File: src/rtl/ctrl_pkg.sv
// Shared opcode, ALUOp and FSM state definitions for the multi-cycle CPU
// control path.
package ctrl_pkg;

  localparam logic [3:0] OP_R    = 4'h0;
  localparam logic [3:0] OP_ADDI = 4'h1;
  localparam logic [3:0] OP_LW   = 4'h4;
  localparam logic [3:0] OP_SW   = 4'h5;
  localparam logic [3:0] OP_BEQ  = 4'h6;
  localparam logic [3:0] OP_HALT = 4'hF;

  localparam logic [1:0] ALUOP_ADD   = 2'b00;
  localparam logic [1:0] ALUOP_SUB   = 2'b01;
  localparam logic [1:0] ALUOP_RTYPE = 2'b10;
  localparam logic [1:0] ALUOP_ITYPE = 2'b11;

  typedef enum logic [2:0] {
    ST_RST,
    ST_FETCH,
    ST_DECODE,
    ST_EXEC,
    ST_MEM,
    ST_WB,
    ST_HALT
  } state_e;

  function automatic logic op_is_legal(input logic [3:0] op);
    return op inside {OP_R, OP_ADDI, OP_LW, OP_SW, OP_BEQ, OP_HALT};
  endfunction

endpackage

File: src/rtl/multicycle_control_unit_if.sv
// Opcode/handshake inputs and control strobes between the control unit
// (master) and the datapath (slave).
interface multicycle_control_unit_if;
  logic [3:0]  Opcode;
  logic        MemReady;
  logic        RegDst;
  logic        Branch;
  logic        MemRead;
  logic        MemWrite;
  logic        RegWrite;
  logic        MemToReg;
  logic        ALUSrc;
  logic [1:0]  ALUOp;
  logic        IRWrite;
  logic        PCWrite;
  logic        Illegal;
  logic        Fault;
  logic        Halted;
  logic [15:0] InstrCount;

  modport master (
    input  Opcode, MemReady,
    output RegDst, Branch, MemRead, MemWrite, RegWrite, MemToReg, ALUSrc,
           ALUOp, IRWrite, PCWrite, Illegal, Fault, Halted, InstrCount
  );

  modport slave (
    output Opcode, MemReady,
    input  RegDst, Branch, MemRead, MemWrite, RegWrite, MemToReg, ALUSrc,
           ALUOp, IRWrite, PCWrite, Illegal, Fault, Halted, InstrCount
  );
endinterface

File: src/rtl/cu_mem_watchdog.sv
// Counts consecutive not-ready MEM cycles; expire fires in the last allowed
// cycle unless ready arrives in that same cycle.
module cu_mem_watchdog #(
  parameter int unsigned MEM_TIMEOUT = 8
) (
  input  logic clk,
  input  logic rst,
  input  logic enable,
  input  logic clear,
  input  logic ready,
  output logic expire
);

  localparam int unsigned CW = $clog2(MEM_TIMEOUT + 1);
  localparam logic [CW-1:0] LAST = CW'(MEM_TIMEOUT - 1);

  logic [CW-1:0] cnt_q, cnt_d;

  assign expire = enable && !ready && (cnt_q == LAST);

  // Next count: advance only on waiting MEM cycles, otherwise restart.
  always_comb begin
    cnt_d = cnt_q;
    if (clear || !enable || ready || expire) cnt_d = '0;
    else cnt_d = cnt_q + 1'b1;
  end

  // Counter register.
  always_ff @(posedge clk or posedge rst) begin
    if (rst) cnt_q <= '0;
    else     cnt_q <= cnt_d;
  end

endmodule

File: src/rtl/multicycle_control_unit.sv
// Multi-cycle control FSM: sequences FETCH/DECODE/EXEC/MEM/WB strobes,
// handles illegal/halt opcodes, MEM watchdog and retired-instruction count.
module multicycle_control_unit
  import ctrl_pkg::*;
#(
  parameter int unsigned MEM_TIMEOUT  = 8,
  parameter bit          ILLEGAL_HALT = 1'b0
) (
  input logic                        Clock,
  input logic                        Reset,
  multicycle_control_unit_if.master  bus
);

  state_e      state_q, state_d;
  logic [3:0]  opcode_q, opcode_d;
  logic        fault_q, fault_d;
  logic [15:0] count_q, count_d;
  logic        wd_expire;
  logic        dec_legal;

  assign dec_legal = op_is_legal(bus.Opcode);

  cu_mem_watchdog #(.MEM_TIMEOUT(MEM_TIMEOUT)) u_wd (
    .clk    (Clock),
    .rst    (Reset),
    .enable (state_q == ST_MEM),
    .clear  (state_q == ST_EXEC),
    .ready  (bus.MemReady),
    .expire (wd_expire)
  );

  // Moore strobe decode; DECODE looks at the live Opcode because opcode_q
  // is only written at the end of that cycle, and the SW retire pulse in MEM
  // is qualified by MemReady so the store retires in its completion cycle.
  always_comb begin
    bus.RegDst   = 1'b0;
    bus.Branch   = 1'b0;
    bus.MemRead  = 1'b0;
    bus.MemWrite = 1'b0;
    bus.RegWrite = 1'b0;
    bus.MemToReg = 1'b0;
    bus.ALUSrc   = 1'b0;
    bus.ALUOp    = ALUOP_ADD;
    bus.IRWrite  = 1'b0;
    bus.PCWrite  = 1'b0;
    bus.Illegal  = 1'b0;
    bus.Halted   = 1'b0;
    unique case (state_q)
      ST_FETCH: bus.IRWrite = 1'b1;
      ST_DECODE: begin
        if (!dec_legal) begin
          bus.Illegal = 1'b1;
          bus.PCWrite = !ILLEGAL_HALT;
        end
      end
      ST_EXEC: begin
        case (opcode_q)
          OP_R:    bus.ALUOp = ALUOP_RTYPE;
          OP_ADDI: begin bus.ALUOp = ALUOP_ITYPE; bus.ALUSrc = 1'b1; end
          OP_LW, OP_SW: bus.ALUSrc = 1'b1;
          OP_BEQ: begin
            bus.ALUOp   = ALUOP_SUB;
            bus.Branch  = 1'b1;
            bus.PCWrite = 1'b1;
          end
          default: ;
        endcase
      end
      ST_MEM: begin
        bus.ALUSrc   = 1'b1;
        bus.MemRead  = (opcode_q == OP_LW);
        bus.MemWrite = (opcode_q == OP_SW);
        bus.PCWrite  = (opcode_q == OP_SW) && bus.MemReady;
      end
      ST_WB: begin
        bus.RegWrite = 1'b1;
        bus.PCWrite  = 1'b1;
        bus.RegDst   = (opcode_q == OP_R);
        bus.MemToReg = (opcode_q == OP_LW);
      end
      ST_HALT: bus.Halted = 1'b1;
      default: ;
    endcase
    bus.Fault      = fault_q;
    bus.InstrCount = count_q;
  end

  // Next-state, opcode latch, sticky fault and retire counter.
  always_comb begin
    state_d  = state_q;
    opcode_d = opcode_q;
    fault_d  = fault_q;
    count_d  = count_q;
    unique case (state_q)
      ST_RST:   state_d = ST_FETCH;
      ST_FETCH: state_d = ST_DECODE;
      ST_DECODE: begin
        opcode_d = bus.Opcode;
        if (bus.Opcode == OP_HALT) state_d = ST_HALT;
        else if (!dec_legal) begin
          if (ILLEGAL_HALT) state_d = ST_HALT;
          else              state_d = ST_FETCH;
        end
        else state_d = ST_EXEC;
      end
      ST_EXEC: begin
        case (opcode_q)
          OP_LW, OP_SW: state_d = ST_MEM;
          OP_BEQ:       state_d = ST_FETCH;
          default:      state_d = ST_WB;
        endcase
      end
      ST_MEM: begin
        if (bus.MemReady) begin
          if (opcode_q == OP_LW) state_d = ST_WB;
          else                   state_d = ST_FETCH;
        end
        else if (wd_expire) begin
          state_d = ST_HALT;
          fault_d = 1'b1;
        end
      end
      ST_WB:   state_d = ST_FETCH;
      ST_HALT: state_d = ST_HALT;
      default: state_d = ST_RST;
    endcase
    if (bus.PCWrite) count_d = count_q + 16'd1;
  end

  // State registers.
  always_ff @(posedge Clock or posedge Reset) begin
    if (Reset) begin
      state_q  <= ST_RST;
      opcode_q <= '0;
      fault_q  <= 1'b0;
      count_q  <= '0;
    end else begin
      state_q  <= state_d;
      opcode_q <= opcode_d;
      fault_q  <= fault_d;
      count_q  <= count_d;
    end
  end

endmodule
File: src/flat_wrapper.sv
// flat-port wrapper written by rule: the top's interface ports become plain ports
module multicycle_control_unit_flat import ctrl_pkg::*;
#(
  parameter int unsigned MEM_TIMEOUT  = 8,
  parameter bit          ILLEGAL_HALT = 1'b0
)
  (Clock, Reset, bus_Opcode, bus_MemReady, bus_RegDst, bus_Branch, bus_MemRead, bus_MemWrite, bus_RegWrite, bus_MemToReg, bus_ALUSrc, bus_ALUOp, bus_IRWrite, bus_PCWrite, bus_Illegal, bus_Fault, bus_Halted, bus_InstrCount);
  multicycle_control_unit_if bus_i ();
  input logic Clock;
  input logic Reset;
  input wire logic [$bits(bus_i.Opcode)-1:0] bus_Opcode;
  input wire logic [$bits(bus_i.MemReady)-1:0] bus_MemReady;
  output wire logic [$bits(bus_i.RegDst)-1:0] bus_RegDst;
  output wire logic [$bits(bus_i.Branch)-1:0] bus_Branch;
  output wire logic [$bits(bus_i.MemRead)-1:0] bus_MemRead;
  output wire logic [$bits(bus_i.MemWrite)-1:0] bus_MemWrite;
  output wire logic [$bits(bus_i.RegWrite)-1:0] bus_RegWrite;
  output wire logic [$bits(bus_i.MemToReg)-1:0] bus_MemToReg;
  output wire logic [$bits(bus_i.ALUSrc)-1:0] bus_ALUSrc;
  output wire logic [$bits(bus_i.ALUOp)-1:0] bus_ALUOp;
  output wire logic [$bits(bus_i.IRWrite)-1:0] bus_IRWrite;
  output wire logic [$bits(bus_i.PCWrite)-1:0] bus_PCWrite;
  output wire logic [$bits(bus_i.Illegal)-1:0] bus_Illegal;
  output wire logic [$bits(bus_i.Fault)-1:0] bus_Fault;
  output wire logic [$bits(bus_i.Halted)-1:0] bus_Halted;
  output wire logic [$bits(bus_i.InstrCount)-1:0] bus_InstrCount;
  assign bus_i.Opcode = bus_Opcode;
  assign bus_i.MemReady = bus_MemReady;
  assign bus_RegDst = bus_i.RegDst;
  assign bus_Branch = bus_i.Branch;
  assign bus_MemRead = bus_i.MemRead;
  assign bus_MemWrite = bus_i.MemWrite;
  assign bus_RegWrite = bus_i.RegWrite;
  assign bus_MemToReg = bus_i.MemToReg;
  assign bus_ALUSrc = bus_i.ALUSrc;
  assign bus_ALUOp = bus_i.ALUOp;
  assign bus_IRWrite = bus_i.IRWrite;
  assign bus_PCWrite = bus_i.PCWrite;
  assign bus_Illegal = bus_i.Illegal;
  assign bus_Fault = bus_i.Fault;
  assign bus_Halted = bus_i.Halted;
  assign bus_InstrCount = bus_i.InstrCount;
  multicycle_control_unit #(.MEM_TIMEOUT(MEM_TIMEOUT), .ILLEGAL_HALT(ILLEGAL_HALT)) u_core (.Clock(Clock), .Reset(Reset), .bus(bus_i));
endmodule
File: config.mk
export PLATFORM = asap7
export DESIGN_NAME = multicycle_control_unit_flat
export DESIGN_NICKNAME = d
export VERILOG_FILES = /design/src/rtl/ctrl_pkg.sv /design/src/rtl/multicycle_control_unit_if.sv /design/src/rtl/cu_mem_watchdog.sv /design/src/rtl/multicycle_control_unit.sv /design/src/flat_wrapper.sv
export SDC_FILE = /design/constraint.sdc
export NUM_CORES = 1
export LEC_CHECK = 0
export ABC_CLOCK_PERIOD_IN_PS = 380
export BUFFER_PORTS_ARGS = -buffer_cell BUFx2_ASAP7_75t_R
export CAP_MARGIN = 40
export CORE_MARGIN = 1.5
export CORE_UTILIZATION = 50
export CORNER = BC
export CTS_BUF_LIST = BUFx16f_ASAP7_75t_R
export CTS_CLUSTER_DIAMETER = 20
export DETAILED_ROUTE_END_ITERATION = 6
export GPL_ROUTABILITY_DRIVEN = 0
export PLACE_DENSITY = 0.82
export SKIP_LAST_GASP = 1
export SYNTH_ARGS = -nofsm -noshare
export SYNTH_HDL_FRONTEND = slang
export SYNTH_HIERARCHICAL = 1
export SYNTH_MINIMUM_KEEP_SIZE = 0
export SYNTH_SLANG_ARGS = --single-unit
File: constraint.sdc
# times in ps, capacitances in fF
create_clock -name Clock -period 380 [get_ports Clock]
set_input_delay 76 -clock Clock [delete_from_list [all_inputs] [get_ports Clock]]
set_output_delay 76 -clock Clock [all_outputs]
set_load 1 [all_outputs]
==> metrics.txt, run 1 <==
Bufs and invs on worst path 3; final hold vios 0; Initial Util approximately 53%; Max clock buf depth 2; worst reg2reg path endpoint u_core/bus.InstrCount[15]$_DFFE_PP0P_; CTS root buf BUFx16f; Gate Count Post-Synth around 170; Area growth syn-to-layout 24.7%; first-pass GRT wire length about 700 um; Final setup viols 0; Setup CP Type flip-flop to output port; Sink Count 28; Tot GR Track Use under 10%; pins over their slew limit 0; Via-to-Cell Ratio roughly 6.1; synthesized cell area 23.2 um^2; hold_sp u_core/bus.Fault$_DFFE_PP0P_; CTS Hold Bufs 0; synth warn 34; Min-Delay Path Depth 1; IO Pins 37; Setup Skew roughly 1.7 ps; Filler Cell Count roughly 230; asr flop ratio synth between 90% and 100%; DR pass1 iterations 2; Final Cell Area 28.9 um^2; Hold EP u_core/bus.Fault$_DFFE_PP0P_; Worst Setup Start Kind flip-flop; core area about 44 um^2; Synth area leader DFFASRHQNx1; Tmin final 313 ps; number of global-route vias before repair between 1k and 1.5k; dpl hpwl 324 um; top cells by area, synth DFFASRHQNx1 46%, INVx1 6.6%, XNOR2x2 5.5%; FP Rows 24; largest net degree at the start of global routing 25; top cell type's share of synthesized area between 40% and 50%; slowest stage delay, CP 57 ps; Max Cap Viol 0; count leader, synth INVx1; proportion of layout cells with a drive suffix above 1 32.0%; RSZ-0062 raised after global routing no; CP max FO 17; Max Fclk about 3200 MHz; CP delay by family, top simple AND/OR/NAND/NOR gates; Worst Reg-to-Reg Cells 6; Hold Crit Class flip-flop to flip-flop; remaining antenna violation count 0; worst vdd ir approximately 5.4 mV; vias 1657; CTS resizes 0; register area share after synthesis a little under half; later-pin clock latency in the skew report 30 ps; fin crit share between 80% and 90%; H-tree Lvls 1; DIE HEIGHT just under 10 um; CTS tree built; WL per Instance 1.53 um; GRT overflow 0; TNS Setup 0 ps; Slowest cell on crit path DFFASRHQNx1; syn avg cell area 0.140 um^2; Critical path origin u_core/state_q[2]$_DFFE_PP0P_; DRT iter0 DRCs 25; IO Port Bufs 36; drt total wl 417 um; Critical Path AT approximately 240 ps; Critical R2R Launch u_core/bus.InstrCount[1]$_DFFE_PP0P_; CP most frequent cell INVx1; Stages on worst setup path 6; worst slew margin relative to its limit between 50% and 60%; commonest cells in the netlist 35 x INVx1, 28 x DFFASRHQNx1, 9 x NAND2x1, 9 x OAI21x1; Yosys cell types 29; CTS buffer count 3; Post-CTS Setup Inserts 0; die width a little under 10 um; outcome finished, final reports clean; antenna cells 0; r2r setup slk ~130 ps; PwrDens about 16000 nW/um^2; worst-margin pin slew about 150 ps; die area 96.2 um^2; Lkg Pwr roughly 15 nW; drt drc 0; Nets roughly 230; crit end category output port; Synth Register Bits 28; clock transition at the registers of the reported paths approximately 10 ps; CP required between 300 and 400 ps; worst-path cell chain INVx1 > AND5x1 > AND2x2 > NOR3x2 > INVx1 > BUFx2; top_reg_cell synth DFFASRHQNx1; Post-DP Area between 20 and 30 um^2
## kinds of logic (layout without fill, tap and decap cells)
group                     Yosys count  count (layout)  synth area share [%]
other                               2              28                 0.378
xor gates and xnor gates           12              12                  8.56
and+or+nand+nor                    56              56                  24.7
AOI/OAI and AO/OA                  26              26                  11.9
DFF                                28              28                  45.8
buffers and inverters              41              75                  8.68
## cell type report
| type | instances | area (um^2) | area share, % |
|---|---|---|---|
| well taps | 48 | 1.40 | 4.85 |
| flip-flops and latches | 28 | 10.6 | 36.7 |
| clock inverters | 1 | 0.0729 | 0.252 |
| tie cells | 28 | 1.22 | 4.24 |
| multi-input cells | 94 | 10.5 | 36.2 |
| repair buffers | 36 | 2.62 | 9.09 |
| clock buffers | 3 | 0.962 | 3.33 |
| inverters | 35 | 1.53 | 5.30 |
## worst register-to-register path, stage by stage, from the launching register on
cell	delay, ps
DFFASRHQNx1	50
OR5x1	43
OR4x2	37
OR2x6	22
OR4x2	37
OR5x1	38
XNOR2x1	11
## placed cells by master (no fill, tap or decap), types with 5 or more instances in the layout
cell	count
BUFx2	36
INVx1	35
DFFASRHQNx1	28
TIEHIx1	28
NAND2x1	9
OAI21x1	9
AND3x1	8
XNOR2x2	8
OA21x2	7
AO21x1	7
AND2x2	7
OR3x1	5
## registers in the layout (all words and copies together), names as in the netlist
register               flops
u_core/u_wd/cnt_q          4
u_core/bus.Fault           1
u_core/bus.InstrCount     16
u_core/opcode_q            4
u_core/state_q             3
## power breakdown
part           total (mW)  switching [mW]  internal [mW]
Combinational       0.178          0.0907         0.0871
Sequential          0.166          0.0393          0.127
Clock               0.115          0.0416         0.0736
Total               0.459           0.172          0.288
## how the worst max path moves through the flow
| stage | endpoint | slack [ps] |
|---|---|---|
| finish | bus_PCWrite | 67 |
| CTS | bus_PCWrite | 71 |
| global route | bus_PCWrite | 62 |
| global placement | bus_PCWrite | 91 |
| floorplan | bus_PCWrite | 135 |
| detailed placement | bus_PCWrite | 89 |
## metrics by stage
step / instances / total power [mW] / hold WS [ps] / utilization, % / setup WS (ps)
floorplan: 191 / 0.315 / 35.8 / - / 135
global placement: 269 / 0.344 / 37.1 / 63.7 / 91.1
detailed placement: 269 / 0.346 / 37.5 / 63.7 / 89.2
CTS: 273 / 0.460 / 37.7 / 66.0 / 70.9
global route: 273 / 0.473 / 39.1 / 66.0 / 61.9
finish: 273 / 0.459 / 37.2 / 66.0 / 67.4
## metal layers
layer  wire [um]  track usage [%]  vias to the layer above
M1             -                -                      626
M2           159             12.3                      887
M3           201             10.2                      118
M4            40             1.67                       26
M5            16             2.15                        0
M6             0                0                        0
M7             0                0                        -
No activity file was read; power rests on OpenSTA's default activity.
==> run 2: changes to the inputs <==
ABC_CLOCK_PERIOD_IN_PS = 300   (was 380)
clock period = 300 ps   (was 380 ps; I/O delays follow)
==> metrics.txt, run 2 (synthesized netlist as in run 1, its figures left out) <==
most frequent cells in the layout 36 x BUFx2, 35 x INVx1, 28 x DFFASRHQNx1, 28 x TIEHIx1; Tmin final 280 ps; TNS Setup 0 ps; GRT overflow 0; drt drc 0; Lkg Pwr roughly 16 nW; number of global-route vias before repair 1492; Max Fclk about 3600 MHz; outcome finished, final reports clean; dpl hpwl 335 um; Max Cap Viol 0; r2r setup slk about 50 ps; Via-to-Cell Ratio slightly above 6; Tot GR Track Use 5.45%; vias ~1.7k; Critical R2R Launch u_core/state_q[2]$_DFFE_PP0P_; IO Port Bufs 36; Post-DP Area around 28 um^2; M3 Wirelength 213 um; CP required 240 ps; CP most frequent cell INVx1; remaining antenna violation count 0; M2 Wirelength 148 um; Hold Crit Class primary input to asynchronous set/reset pin; first-pass GRT wire length ~700 um; Final Cell Area between 20 and 30 um^2; commonest non-fill, non-tap cell in the layout BUFx2; Area growth syn-to-layout 25.0%; drt total wl around 420 um; DR pass1 iterations 2; pins over their slew limit 0; Worst Reg-to-Reg Cells 7; worst slew margin relative to its limit approximately 54%; CP max FO 9; Worst Setup Start Kind flip-flop; Max clock buf depth 2; CTS root buf BUFx16f; CTS resizes 0; Overall Power between 0.5 and 0.6 mW; CTS tree built; worst reg2reg path endpoint u_core/bus.InstrCount[11]$_DFFE_PP0P_; final non-filler cell total ~270; Post-CTS Setup Inserts 0; crit end category output port; IO Pins 37; Flop pwr share 36.0%; die area roughly 96 um^2; DR top layer M5; Sw Pwr around 0.22 mW; fin crit share between 90% and 100%; later-pin clock latency in the skew report around 30 ps; P_int 0.367 mW; min setup slack post-route 19.8 ps; clock power share 24.8%; DRT iter0 DRCs between 50 and 60; proportion of layout cells with a drive suffix above 1 32.3%; final hold vios 0; worst-path cell chain INVx1 > AND5x1 > AND2x2 > NOR3x2 > INVx1 > BUFx2; slowest stage delay, CP roughly 58 ps; Nets 234; H-tree Lvls 1; Slowest cell on crit path DFFASRHQNx1; Critical Path AT between 200 and 250 ps; WL per Instance 1.52 um; Switching Share around 37%; Setup CP Type flip-flop to output port; CTS buffer count 3; core area ~44 um^2; worst-margin pin slew about 150 ps; Initial Util 53.0%; M4 WL 38 um; Final setup viols 0; Setup Skew slightly below 3 ps; CTS Hold Bufs 0; Layout Utilization approximately two thirds; DIE HEIGHT around 10 um; FP Rows 24; worst hold margin 32.1 ps; worst vdd ir 6.49 mV; DP Worst Slack 52.7 ps; Sink Count 28; antenna cells 0; cell count after placement 270; RSZ-0062 raised after global routing no; die width between 9 and 10 um; Comb power frac around two fifths; clock transition at the registers of the reported paths roughly 10 ps; max reg flops 16; PwrDens ~20000 nW/um^2; largest net degree at the start of global routing 25
-- run 2: changes by cell type in the layout (fill, tap and decap cells not counted) --
cell,change
BUFx3,+1
-- run 2: layout make-up --
cell class	count	area (um^2)
Fill cell	243	14.8
Timing Repair Buffer	37	2.71
Inverter	35	1.53
Clock inverter	1	0.0729
Multi-Input combinational cell	94	10.5
Tie cell	28	1.22
Tap cell	48	1.40
Clock buffer	3	0.962
Sequential cell	28	10.6
-- run 2: critical path, delay by kind of cell, from the launching register on --
| family | cells | cell delay (ps) |
|---|---|---|
| buffers and inverters | 3 | 56 |
| AND/OR/NAND/NOR | 3 | 73 |
| flip-flops | 1 | 58 |
-- run 2: metal layers --
layer / vias to the layer above / GRT usage [%]
M2: 908 / 11.8
M3: 116 / 10.9
M7: - / 0
M1: 628 / -
M6: 0 / 0
M4: 25 / 1.58
M5: 0 / 2.20
-- run 2: how the worst max path moves through the flow --
stage | end | depth (start not counted) | startpoint | slack [ps]
after floorplan | u_core/bus.InstrCount[15]$_DFFE_PP0P_ | 6 | u_core/bus.InstrCount[1]$_DFFE_PP0P_ | 59
after global placement | u_core/bus.InstrCount[11]$_DFFE_PP0P_ | 7 | u_core/state_q[2]$_DFFE_PP0P_ | 52
after detailed placement | u_core/bus.InstrCount[11]$_DFFE_PP0P_ | 7 | u_core/state_q[2]$_DFFE_PP0P_ | 53
after CTS | bus_PCWrite | 6 | u_core/state_q[2]$_DFFE_PP0P_ | 22
after global routing | bus_PCWrite | 6 | u_core/state_q[2]$_DFFE_PP0P_ | 15
final | bus_PCWrite | 6 | u_core/state_q[2]$_DFFE_PP0P_ | 20
-- run 2: power by group through the flow --
stage | clock network (mW) | registers (mW) | logic, mW
after detailed placement | 0 | 0.212 | 0.229
final | 0.145 | 0.210 | 0.228
after floorplan | 0 | 0.194 | 0.205
after global routing | 0.149 | 0.213 | 0.241
after global placement | 0 | 0.211 | 0.227
after CTS | 0.146 | 0.210 | 0.230
==> run 3: changes to the inputs <==
CORE_ASPECT_RATIO = 0.5   (was unset)
==> metrics.txt, run 3 (synthesized netlist as in run 1, its figures left out) <==
outcome finished, final reports clean; DP Worst Slack around 49 ps; CTS buffer count 3; max reg flops 16; r2r setup slk between 40 and 50 ps; dpl hpwl approximately 340 um; IO Port Bufs 36; Sink Count 28; DR pass1 iterations 3; fin crit share ~93%; cell count after placement roughly 260; largest net degree at the start of global routing 25; worst vdd ir slightly below 7 mV; Critical Path AT 218 ps; worst-path cell chain INVx1 > AND5x1 > AND2x2 > NOR3x2 > INVx1 > BUFx2; drt drc 0; H-tree Lvls 1; DRT iter0 DRCs 36; TNS Setup 0 ps; slowest stage delay, CP around 56 ps; Worst Reg-to-Reg Cells 7; Setup Skew 1.72 ps; final hold vios 0; remaining antenna violation count 0; worst hold margin 32.4 ps; die width approximately 13 um; vias 1627; Initial Util around 53%; core area approximately 44 um^2; crit end category output port; WL per Instance about 1.6 um; DIE HEIGHT slightly below 8 um; CTS Hold Bufs 0; most frequent cells in the layout 36 x BUFx2, 35 x INVx1, 28 x DFFASRHQNx1, 28 x TIEHIx1; first-pass GRT wire length 710 um; Tmin final ~280 ps; Max clock buf depth 2; FP Rows 17; Hold Crit Class primary input to asynchronous set/reset pin; pins over their slew limit 0; Via-to-Cell Ratio 6.23; Setup CP Type flip-flop to output port; Tot GR Track Use roughly 5.4%; CP required around 240 ps; Lkg Pwr around 16 nW; proportion of layout cells with a drive suffix above 1 between 30% and 40%; Final Cell Area roughly 29 um^2; CTS root buf BUFx16f; PwrDens 20400 nW/um^2; antenna cells 0; Max Cap Viol 0; Overall Power about 0.59 mW; worst slew margin relative to its limit between 50% and 60%; clock transition at the registers of the reported paths between 10 and 15 ps; CP max FO 11; final non-filler cell total between 200 and 300; Layout Utilization between 60% and 70%; RSZ-0062 raised after global routing no; later-pin clock latency in the skew report between 20 and 30 ps; Area growth syn-to-layout 23.7%; commonest non-fill, non-tap cell in the layout BUFx2; min setup slack post-route 21.6 ps; CTS tree built; Critical R2R Launch u_core/state_q[2]$_DFFE_PP0P_; worst reg2reg path endpoint u_core/bus.InstrCount[6]$_DFFE_PP0P_; Post-DP Area 27.6 um^2; Final setup viols 0; CP most frequent cell INVx1; IO Pins 37; drt total wl roughly 420 um; Nets 235; Max Fclk 3590 MHz; Post-CTS Setup Inserts 0; number of global-route vias before repair between 1.5k and 2k; die area a little under 100 um^2; GRT overflow 0; CTS resizes 0; worst-margin pin slew 144 ps; Worst Setup Start Kind flip-flop; Slowest cell on crit path DFFASRHQNx1
run 3: worst max-delay path by stage:
stage / cells after the start / endpoint / start / slack, ps
2_1_floorplan: 6 / u_core/bus.InstrCount[15]$_DFFE_PP0P_ / u_core/bus.InstrCount[1]$_DFFE_PP0P_ / 59
3_3_place_gp: 7 / u_core/bus.InstrCount[6]$_DFFE_PP0P_ / u_core/state_q[2]$_DFFE_PP0P_ / 53
3_5_place_dp: 7 / u_core/bus.InstrCount[6]$_DFFE_PP0P_ / u_core/state_q[2]$_DFFE_PP0P_ / 49
4_1_cts: 6 / bus_PCWrite / u_core/state_q[2]$_DFFE_PP0P_ / 22
5_1_grt: 6 / bus_PCWrite / u_core/state_q[2]$_DFFE_PP0P_ / 13
6_report: 6 / bus_PCWrite / u_core/state_q[2]$_DFFE_PP0P_ / 22
run 3: critical path, delay by kind of cell (launching register included):
kind	cells	cell delay (ps)
flops	1	56
simple gates	3	74
buf+inv	3	56
run 3: layout make-up:
class                   instances  area (um^2)
multi-input cells              94         10.5
flip-flops and latches         28         10.6
tie cells                      28         1.22
repair buffers                 38         2.80
clock inverters                 1       0.0729
well taps                      34        0.991
inverters                      35         1.53
fillers                       248         15.5
clock buffers                   3        0.962
run 3: power by group:
| group | internal, mW | leakage, nW | switching, mW | total (mW) |
|---|---|---|---|---|
| Clock | 0.0933 | 1.03 | 0.0514 | 0.145 |
| Sequential | 0.161 | 3.16 | 0.0435 | 0.204 |
| Combinational | 0.116 | 11.5 | 0.120 | 0.237 |
run 3: routing by layer:
layer	global-route usage (%)	wire length, um	up-vias
M1	-	-	629
M2	10.6	149	891
M3	12.5	224	82
M4	2.01	28	25
M5	1.23	17	0
M6	0	0	0
M7	0	0	-
